**config.mk**
```make
export PLATFORM = ihp-sg13g2
export DESIGN_NAME = serial_sub
export DESIGN_NICKNAME = d
export VERILOG_FILES = /design/src/rtl/serial_sub.sv
export SDC_FILE = /design/constraint.sdc
export NUM_CORES = 1
export LEC_CHECK = 0
export BUFFER_PORTS_ARGS = -buffer_cell sg13g2_buf_2
export CAP_MARGIN = 20
export CORE_MARGIN = 24
export CORE_UTILIZATION = 32
export DETAILED_ROUTE_END_ITERATION = 8
export PLACE_DENSITY = 0.63
export SETUP_SLACK_MARGIN = 0.2
export SKIP_CTS_REPAIR_TIMING = 1
export SLEW_MARGIN = 10
export SYNTH_ARGS = -nofsm -noshare
export SYNTH_HDL_FRONTEND = slang
export SYNTH_SLANG_ARGS = --single-unit
```
**constraint.sdc**
```tcl
create_clock -name clk -period 2.1 [get_ports clk]
set_input_delay 0.315 -clock clk [delete_from_list [all_inputs] [get_ports clk]]
set_output_delay 0.315 -clock clk [all_outputs]
set_load 0.01 [all_outputs]
```
**src/rtl/serial_sub.sv**
```systemverilog
// Bit-serial subtractor: a - b - bin, one bit per clock, LSB first.
// Result and final borrow are registered once, on entry to DONE.
module serial_sub #(
    parameter int WIDTH = 8
) (
    input  logic             clk,
    input  logic             rst_n,
    input  logic             start,
    input  logic [WIDTH-1:0] a,
    input  logic [WIDTH-1:0] b,
    input  logic             bin,
    output logic             busy,
    output logic             done,
    output logic [WIDTH-1:0] diff,
    output logic             bout
);

    localparam int CW = $clog2(WIDTH + 1);
    localparam logic [CW-1:0] LAST = CW'(WIDTH - 1);

    typedef enum logic [1:0] {
        IDLE = 2'd0,
        RUN  = 2'd1,
        DONE = 2'd2
    } state_t;

    state_t           state_q, state_d;
    logic [WIDTH-1:0] x_q, x_d;
    logic [WIDTH-1:0] y_q, y_d;
    logic [WIDTH-1:0] r_q, r_d;
    logic [WIDTH-1:0] diff_q, diff_d;
    logic [CW-1:0]    cnt_q, cnt_d;
    logic             br_q, br_d;
    logic             bout_q, bout_d;
    logic             busy_q, busy_d;
    logic             done_q, done_d;

    logic             xb, yb, d_bit, br_nx;

    // Next-state, datapath and registered-output logic of the FSM
    always_comb begin
        state_d = state_q;
        x_d     = x_q;
        y_d     = y_q;
        r_d     = r_q;
        diff_d  = diff_q;
        cnt_d   = cnt_q;
        br_d    = br_q;
        bout_d  = bout_q;
        busy_d  = busy_q;
        done_d  = done_q;

        xb    = x_q[0];
        yb    = y_q[0];
        d_bit = xb ^ yb ^ br_q;
        br_nx = (~(xb ^ yb) & br_q) | (~xb & yb);

        unique case (state_q)
            IDLE, DONE: begin
                done_d = 1'b0;
                if (start) begin
                    x_d     = a;
                    y_d     = b;
                    br_d    = bin;
                    cnt_d   = '0;
                    busy_d  = 1'b1;
                    state_d = RUN;
                end else begin
                    busy_d  = 1'b0;
                    state_d = IDLE;
                end
            end
            RUN: begin
                x_d   = x_q >> 1;
                y_d   = y_q >> 1;
                r_d   = {d_bit, r_q[WIDTH-1:1]};
                br_d  = br_nx;
                cnt_d = cnt_q + CW'(1);
                if (cnt_q == LAST) begin
                    diff_d  = {d_bit, r_q[WIDTH-1:1]};
                    bout_d  = br_nx;
                    busy_d  = 1'b0;
                    done_d  = 1'b1;
                    state_d = DONE;
                end
            end
            default: begin
                busy_d  = 1'b0;
                done_d  = 1'b0;
                state_d = IDLE;
            end
        endcase
    end

    // State and output registers, cleared asynchronously
    always_ff @(posedge clk or negedge rst_n) begin
        if (!rst_n) begin
            state_q <= IDLE;
            x_q     <= '0;
            y_q     <= '0;
            r_q     <= '0;
            diff_q  <= '0;
            cnt_q   <= '0;
            br_q    <= 1'b0;
            bout_q  <= 1'b0;
            busy_q  <= 1'b0;
            done_q  <= 1'b0;
        end else begin
            state_q <= state_d;
            x_q     <= x_d;
            y_q     <= y_d;
            r_q     <= r_d;
            diff_q  <= diff_d;
            cnt_q   <= cnt_d;
            br_q    <= br_d;
            bout_q  <= bout_d;
            busy_q  <= busy_d;
            done_q  <= done_d;
        end
    end

    assign busy = busy_q;
    assign done = done_q;
    assign diff = diff_q;
    assign bout = bout_q;

endmodule

```
==> flow_metrics.tcl, run 1 <==
set metrics [dict create \
    grt_pass1_vias 1238 \
    avgSynthCellArea_um2 21.11 \
    coreArea_um2 9299 \
    syn_nets 167 \
    clock.fmax_ghz 0.8361 \
    final_area_um2 3516 \
    holdCritStartpoint "y_q[1]$_DFFE_PN0P_" \
    slew_headroom_pct 90.34 \
    final_common_cell "dfrbpq_1" \
    seqCellArea_um2 1911 \
    grt_max_degree 9 \
    p_per_area_nw_per_um2 706.6 \
    initial_utilization_pct 33.37 \
    min_path_cells 2 \
    vias 1137 \
    peakVddDrop_v 0.002282 \
    fanout_violations 0 \
    routed_wirelength_um 5068 \
    clockRootBuffer "buf_4" \
    antenna_found_initial 0 \
    die_w_um 146.5 \
    r2r-start "busy$_DFFE_PN0P_" \
    synth_cell_types 22 \
    final_nets 214 \
    hold_viol_final 0 \
    rrSetupSlack_ns 0.90 \
    drt_first_pass_iters 4 \
    cp_max_fo 8 \
    drc 0 \
    final_cell_mix "39 x dfrbpq_1, 32 x buf_2, 17 x nand2_1" \
    synthMuxAreaShare_pct 12.22 \
    skew_ns 0.002670 \
    gp_congestion 0.4837 \
    cap_violations 0 \
    drive_above_1_share_pct 26.94 \
    cts_max_level 3 \
    taps 0 \
    fin_crit_ns 1.196 \
    fp.dieArea_um2 21450 \
    required_ns 2.21 \
    multi_input_area_um2 1081 \
    io_buffer_count 30 \
    cts_tree "built" \
    fp.dieH_um 146.5 \
    syn_inst 147 \
    period_share_pct 56.96 \
    avgRoutedWirePerCell_um 26.26 \
    path_class "reg2reg" \
    hold_class "reg2reg" \
    synth_compound_area_share_pct 9.646 \
    ys_warn_count 1 \
    min_to "y_q[0]$_DFFE_PN0P_" \
    tns_ns 0 \
    fillers 588 \
    synth-xor-area-share_pct 1.404 \
    yosysSeqAreaShare_pct 61.58 \
    synth_comb_area_leader "multiplexers" \
    drt_iter0_markers 53 \
    critPathArrivalTime_ns 1.30 \
    end_kind "register" \
    slew_violations 0 \
    worstSkewPairLatency_ns 0.22 \
    start_kind "register" \
    status "complete, no violations" \
    r2r-end "x_q[6]$_DFFE_PN0P_" \
    n_antenna_cell 0 \
    clk_path_buf_depth 2 \
    clock-sinks 39 \
    drtAntennaViolNets 0 \
    yosys.area_share.simple_pct 11.58 \
    ff2ff_path_depth 5 \
    numCtsBuffers 9 \
    rsz0062_at_grt "false" \
    yosys_register_bits 39 \
    overflow 0 \
    hpwl_um 3903 \
    grt_pass1_wl_um 8107 \
    path_clk_slew_ns 0.04 \
    core.rowCount 25 \
    pin_count 31 \
    track_usage_pct 3.464 \
    placed_area_um2 3380 \
    tightest_slew_ns 0.2422 \
    areaGrowthSynthToFinish_pct 13.33 \
    final-setup-viol-count 0 \
    vias_per_cell 5.891 \
    netlist_area_um2 3103 \
    leakage_nw 378.9 \
]
## area by class of cell
class,count,area share [%]
repair buffers,44,10.73
multi-input cells,98,30.75
clock buffers,9,3.715
flip-flops and latches,39,54.33
clock inverters,1,0.1548
inverters,2,0.3096
## power by group
part | internal [mW] | total [mW] | switching (mW)
Combinational | 0.335 | 0.610 | 0.275
Sequential | 1.44 | 1.56 | 0.122
Clock | 0.158 | 0.318 | 0.159
## cell families after synthesis
| family | Yosys count |
|---|---|
| xor gates and xnor gates | 3 |
| buffers and inverters | 10 |
| and+or+nand+nor | 43 |
| muxes | 20 |
| AOI/OAI and AO/OA | 32 |
| DFF | 39 |
## cells in the mapped netlist
| master | number | area share (%) |
|---|---|---|
| nand3_1 | 3 | 0.88 |
| nor2b_1 | 2 | 0.58 |
| mux2_2 | 9 | 5.8 |
| xnor2_1 | 2 | 0.94 |
| and2_1 | 12 | 3.5 |
| dfrbpq_1 | 39 | 62 |
| buf_1 | 1 | 0.23 |
| nand2b_2 | 1 | 0.47 |
| nor2_1 | 4 | 0.94 |
| or2_1 | 1 | 0.29 |
| xor2_1 | 1 | 0.47 |
| a21oi_1 | 13 | 3.8 |
| buf_2 | 5 | 1.5 |
| inv_1 | 2 | 0.35 |
| o21ai_1 | 15 | 4.4 |
| nand2_1 | 17 | 4.0 |
| mux2_1 | 11 | 6.4 |
| a21o_1 | 1 | 0.41 |
| nor2_2 | 1 | 0.35 |
| a22oi_1 | 3 | 1.0 |
| buf_8 | 2 | 1.5 |
| nand2b_1 | 2 | 0.58 |
## registers in the layout, summed over array words and instances, names as in the netlist
name,count
diff,8
x_q,8
y_q,8
r_q,7
cnt_q,4
bout,1
br_q,1
busy,1
state_q,1
## worst max-delay path, cell delays in order, from the launching register on
cell	delay, ns
dfrbpq_1	0.22
nor2b_1	0.16
buf_2	0.17
buf_1	0.18
mux2_1	0.20
mux2_2	0.13
## per-stage QoR
| stage | total power, mW | hold WS (ns) | utilization, % | cells | worst slack (ns) |
|---|---|---|---|---|---|
| 2_1_floorplan | 2.014 | 0.2623 | - | 147 | 1.136 |
| 3_3_place_gp | 2.181 | 0.2685 | 36.35 | 183 | 0.7712 |
| 3_5_place_dp | 2.196 | 0.2721 | 36.35 | 183 | 0.7246 |
| 4_1_cts | 2.516 | 0.2783 | 37.81 | 193 | 0.8890 |
| 5_1_grt | 2.637 | 0.2787 | 37.81 | 193 | 0.7782 |
| 6_report | 2.485 | 0.2788 | 37.81 | 193 | 0.9039 |
## routing by layer
metal / global-route usage (%) / vias to the layer above / routed length [um]
Metal1: - / 621 / -
Metal2: 8.841 / 510 / 2721
Metal3: 5.407 / 6 / 2323
Metal4: 0 / 0 / 24
Metal5: 0 / - / 0
## how the worst max path moves through the flow
stage | end | startpoint | cells past startpoint | slack, ns
detailed placement | x_q[6]$_DFFE_PN0P_ | start | 6 | 0.72
floorplan | bout$_DFFE_PN0P_ | state_q[1]$_DFFE_PN0P_ | 6 | 1.14
finish | x_q[6]$_DFFE_PN0P_ | busy$_DFFE_PN0P_ | 5 | 0.90
global placement | x_q[6]$_DFFE_PN0P_ | start | 6 | 0.77
global route | x_q[6]$_DFFE_PN0P_ | busy$_DFFE_PN0P_ | 5 | 0.78
CTS | x_q[6]$_DFFE_PN0P_ | busy$_DFFE_PN0P_ | 5 | 0.89
Note: power is estimated with default switching activity, not from simulation.
==> run 2: changes to the inputs <==
--- a/config.mk
+++ b/config.mk
@@ -10,7 +10,7 @@
 export CORE_MARGIN = 24
 export CORE_UTILIZATION = 32
 export DETAILED_ROUTE_END_ITERATION = 8
-export PLACE_DENSITY = 0.63
+export PLACE_DENSITY = 0.65
 export SETUP_SLACK_MARGIN = 0.2
 export SKIP_CTS_REPAIR_TIMING = 1
 export SLEW_MARGIN = 10
==> constraint.sdc (replaced) <==
create_clock -name clk -period 1.05 [get_ports clk]
set_input_delay 0.1575 -clock clk [delete_from_list [all_inputs] [get_ports clk]]
set_output_delay 0.1575 -clock clk [all_outputs]
set_load 0.01 [all_outputs]
==> run 2 against run 1 <==
Combinational power grew to 2.6 times the previous value. Sequential power increased by 100%. Clock-buffer cell count up 6. Sequential cell count is the same. Setup slack lost 0.76 ns. Final cell count is 13% higher. Design area rose by 9.9%. Register-to-register slack got worse by 0.76 ns. Worst hold slack worse by 0.15 ns. Critical path depth unchanged. Highest routed layer unchanged.
==> flow_metrics.tcl, run 2 (synthesis gave the netlist of run 1 again) <==
set metrics [dict create \
    wl_metal3_um 2399 \
    worst-path-buf-inv 1 \
    vias 1190 \
    clockRootBuffer "buf_4" \
    gp_congestion 0.4841 \
    final_nets 233 \
    cts_max_level 3 \
    utilization_pct 41.56 \
    core.rowCount 25 \
    rsz0062_at_grt "true" \
    clk_path_buf_depth 2 \
    pin_count 31 \
    period_share_pct 86.48 \
    hold_class "in2reg" \
    n_antenna_cell 0 \
    drtAntennaViolNets 0 \
    path_clk_slew_ns 0.04 \
    p_per_area_nw_per_um2 1407 \
    hold_viol_final 0 \
    skew_ns 0.005557 \
    avgRoutedWirePerCell_um 25.48 \
    required_ns 1.16 \
    worstSkewPairLatency_ns 0.23 \
    taps 0 \
    start_kind "register" \
    die_w_um 146.5 \
    clock-sinks 39 \
    final_area_um2 3865 \
    cts_tree "built" \
    crit_path_max_incr_delay_ns 0.19 \
    final_cell_mix "34 x dfrbpq_1, 33 x buf_2, 26 x buf_1" \
    crit_slowest_cell "dfrbpq_2" \
    leakage_nw 364.5 \
    place_ws_ns 0.03468 \
    drive_above_1_share_pct 32.57 \
    drt_iter0_markers 57 \
    track_usage_pct 3.673 \
    coreArea_um2 9299 \
    drc 0 \
    slew_violations 0 \
    fp.dieH_um 146.5 \
    routed_wirelength_um 5554 \
    drt_first_pass_iters 4 \
    min_path_cells 3 \
    min_to "y_q[7]$_DFFE_PN0P_" \
    fp.dieArea_um2 21450 \
    placed_area_um2 3451 \
    vias_per_cell 5.459 \
    crit_chain "nand2b_2 -> or2_1 -> nor2_2 -> buf_8 -> mux2_2" \
    areaGrowthSynthToFinish_pct 24.56 \
    wl_metal4_um 21 \
    antenna_found_initial 0 \
    grt_pass1_vias 1279 \
    cap_violations 0 \
    rrSetupSlack_ns 0.14 \
    io_buffer_count 30 \
    holdCritStartpoint "b[7]" \
    fin_ws_ns 0.1419 \
    r2r-end "diff[0]$_DFFE_PN0P_" \
    peakVddDrop_v 0.006657 \
    cp_max_fo 4 \
    grt_pass1_wl_um 8424 \
    fanout_violations 0 \
    end_kind "register" \
    final-setup-viol-count 0 \
    routedLengthmetal2_um 3133 \
    tns_ns 0 \
    final_common_cell "dfrbpq_1" \
    path_class "reg2reg" \
    ff2ff_path_depth 5 \
    overflow 0 \
    hpwl_um 4100 \
    slew_headroom_pct 91.42 \
    fin_crit_ns 0.9081 \
    cp_top_family "simple AND/OR/NAND/NOR gates" \
    worst_hold_slack_ns 0.1242 \
    initial_utilization_pct 33.37 \
    clock.fmax_ghz 1.101 \
    r2r-start "state_q[1]$_DFFE_PN0P_" \
    critPathArrivalTime_ns 1.02 \
    grt_max_degree 9 \
    numCtsBuffers 9 \
    tightest_slew_ns 0.2150 \
    status "complete, no violations" \
]
==> run 2: cell count changes in the layout (fill, tap and decap cells not counted), sizes merged <==
| cell | change |
|---|---|
| buf | +25 |
==> run 2: layout make-up <==
type / instances / area (um2)
clock inverter: 1 / 5.443
clock buffer: 15 / 174.2
inverter: 2 / 10.89
fill: 566 / 5434
timing repair buffer: 63 / 662.3
sequential: 39 / 1920
multi-input combinational: 98 / 1092
==> run 2: metrics by stage <==
| stage | total power, mW | cells |
|---|---|---|
| global placement | 4.412 | 192 |
| CTS | 5.199 | 208 |
| finish | 5.438 | 218 |
| global route | 5.766 | 218 |
| detailed placement | 4.455 | 192 |
| floorplan | 4.030 | 147 |
==> run 2: report_power, final <==
group / total, mW / switching (mW) / internal (mW)
logic: 1.59 / 0.651 / 0.940
registers: 3.12 / 0.239 / 2.88
clock network: 0.723 / 0.342 / 0.381
total: 5.44 / 1.23 / 4.20
==> run 2: worst max path at each step <==
stage,start,end,depth (start not counted)
detailed placement,busy$_DFFE_PN0P_,y_q[0]$_DFFE_PN0P_,5
global route,state_q[1]$_DFFE_PN0P_,diff[0]$_DFFE_PN0P_,5
global placement,busy$_DFFE_PN0P_,x_q[0]$_DFFE_PN0P_,5
floorplan,state_q[1]$_DFFE_PN0P_,bout$_DFFE_PN0P_,6
finish,state_q[1]$_DFFE_PN0P_,diff[0]$_DFFE_PN0P_,5
CTS,busy$_DFFE_PN0P_,y_q[0]$_DFFE_PN0P_,5
==> run 2: worst register-to-register path: cells and delay by family, from the launching register on <==
kind	cells	stage delay, ns
buffers and inverters	1	0.10
flip-flops	1	0.19
multiplexers	1	0.17
AND/OR/NAND/NOR	3	0.33
==> run 2: metal layers <==
layer	track usage (%)	vias to the layer above	share of wire, %
Metal4	0	0	0.38
Metal3	5.554	9	43
Metal1	-	668	-
Metal2	9.608	513	56
Metal5	0	-	0
==> run 3: changes to the inputs <==
--- a/config.mk
+++ b/config.mk
@@ -7,6 +7,7 @@
 export LEC_CHECK = 0
 export BUFFER_PORTS_ARGS = -buffer_cell sg13g2_buf_2
 export CAP_MARGIN = 20
+export CORE_ASPECT_RATIO = 1.25
 export CORE_MARGIN = 24
 export CORE_UTILIZATION = 32
 export DETAILED_ROUTE_END_ITERATION = 8
==> run 3 against run 2 <==
Setup slack lost 0.030 ns. Via count grew 2.4%. Global-route usage shrank 0.16 points. Wire length shrank 1.9%. Die area grew 0.28%. First-iteration DRC count shrank 33%. Sequential share of layout area shrank 0.26 points. Largest cell class unchanged. Critical path depth is the same. Clock-buffer cell count is the same. Register-to-register slack lost 0.03 ns. Worst hold slack lost 0.0032 ns. Maximum frequency shrank 3.2%.
==> flow_metrics.tcl, run 3 (synthesis gave the netlist of run 1 again) <==
set metrics [dict create \
    status "complete, no violations" \
    clk_path_buf_depth 2 \
    period_share_pct 89.33 \
    clock.fmax_ghz 1.066 \
    path_class "reg2reg" \
    numCtsBuffers 9 \
    coreArea_um2 9297 \
    drtAntennaViolNets 0 \
    fin_crit_ns 0.9380 \
    min_path_cells 3 \
    taps 0 \
    core.rowCount 28 \
    cts_max_level 3 \
    p_total_mw 5.424 \
    drc 0 \
    io_buffer_count 30 \
    clock-sinks 39 \
    worst_hold_slack_ns 0.1210 \
    tns_ns 0 \
    final_cell_mix "38 x buf_2, 35 x dfrbpq_1, 23 x buf_1" \
    grt_max_degree 9 \
    fp.dieH_um 158.1 \
    cap_violations 0 \
    hold_viol_final 0 \
    vias 1218 \
    path_clk_slew_ns 0.04 \
    end_kind "register" \
    tightest_slew_ns 0.2386 \
    antenna_found_initial 0 \
    grt_pass1_vias 1272 \
    grt_pass1_wl_um 7884 \
    slew_headroom_pct 90.48 \
    pin_count 31 \
    p_per_area_nw_per_um2 1398 \
    hold_class "in2reg" \
    cts_tree "built" \
    overflow 0 \
    vias_per_cell 5.587 \
    ff2ff_path_depth 5 \
    areaGrowthSynthToFinish_pct 25.09 \
    critPathArrivalTime_ns 1.05 \
    start_kind "register" \
    final_nets 233 \
    die_w_um 136.1 \
    drt_iter0_markers 38 \
    cp_max_fo 7 \
    routed_wirelength_um 5447 \
    fp.dieArea_um2 21510 \
    clockRootBuffer "buf_4" \
    avgRoutedWirePerCell_um 24.99 \
    final-setup-viol-count 0 \
    hpwl_um 3994 \
    skew_ns 0.007828 \
    leakage_nw 359.5 \
    initial_utilization_pct 33.37 \
    drive_above_1_share_pct 36.24 \
    required_ns 1.16 \
    track_usage_pct 3.508 \
    n_antenna_cell 0 \
    worstSkewPairLatency_ns 0.23 \
    peakVddDrop_v 0.006717 \
    rsz0062_at_grt "true" \
    final_common_cell "buf_2" \
    drt_first_pass_iters 4 \
    gp_congestion 0.4663 \
    fanout_violations 0 \
    slew_violations 0 \
]
[run 3: final timing paths]
check	slack, ns	start	end
worst max-delay path	0.11	cnt_q[0]$_DFFE_PN0P_	diff[0]$_DFFE_PN0P_
worst min-delay path	0.12	b[7]	y_q[7]$_DFFE_PN0P_
worst max register to register	0.11	cnt_q[0]$_DFFE_PN0P_	diff[0]$_DFFE_PN0P_
worst min register to register	0.29	y_q[5]$_DFFE_PN0P_	y_q[4]$_DFFE_PN0P_
max in group asynchronous	0.59	rst_n	x_q[6]$_DFFE_PN0P_
min in group asynchronous	0.15	rst_n	y_q[5]$_DFFE_PN0P_
[run 3: area by class of cell]
class	instances	area, um2
clock buffers	15	174.2
clock inverters	1	5.443
fillers	584	5416
inverters	2	10.89
multi-input cells	98	1116
flip-flops and latches	39	1918
repair buffers	63	656.8
[run 3: worst max-delay path, cell delays in order, from the launching register on]
cell	delay, ns
dfrbpq_2	0.21
nand3_1	0.10
or2_1	0.15
nor2_2	0.09
buf_8	0.10
mux2_2	0.17
[run 3: through the flow]
step | area [um2] | worst slack [ns] | util (%) | std cells
2_1_floorplan | 3104 | 0.09519 | - | 147
4_1_cts | 3663 | 0.03138 | 39.40 | 208
3_3_place_gp | 3484 | 0.03975 | 37.47 | 192
6_report | 3881 | 0.1120 | 41.74 | 218
5_1_grt | 3881 | 0.05578 | 41.74 | 218
3_5_place_dp | 3484 | 0.05458 | 37.47 | 192
[run 3: per-layer routing]
metal   global-route usage [%]  vias to the layer above  wire [um]
Metal1                       -                      672          -
Metal2                   7.634                      529       2681
Metal3                   6.493                       17       2702
Metal4                       0                        0         63
Metal5                       0                        -          0
[run 3: power by group]
group	internal (mW)	total, mW	switching (mW)
Combinational	0.923	1.55	0.630
Clock	0.381	0.732	0.350
Sequential	2.88	3.14	0.259
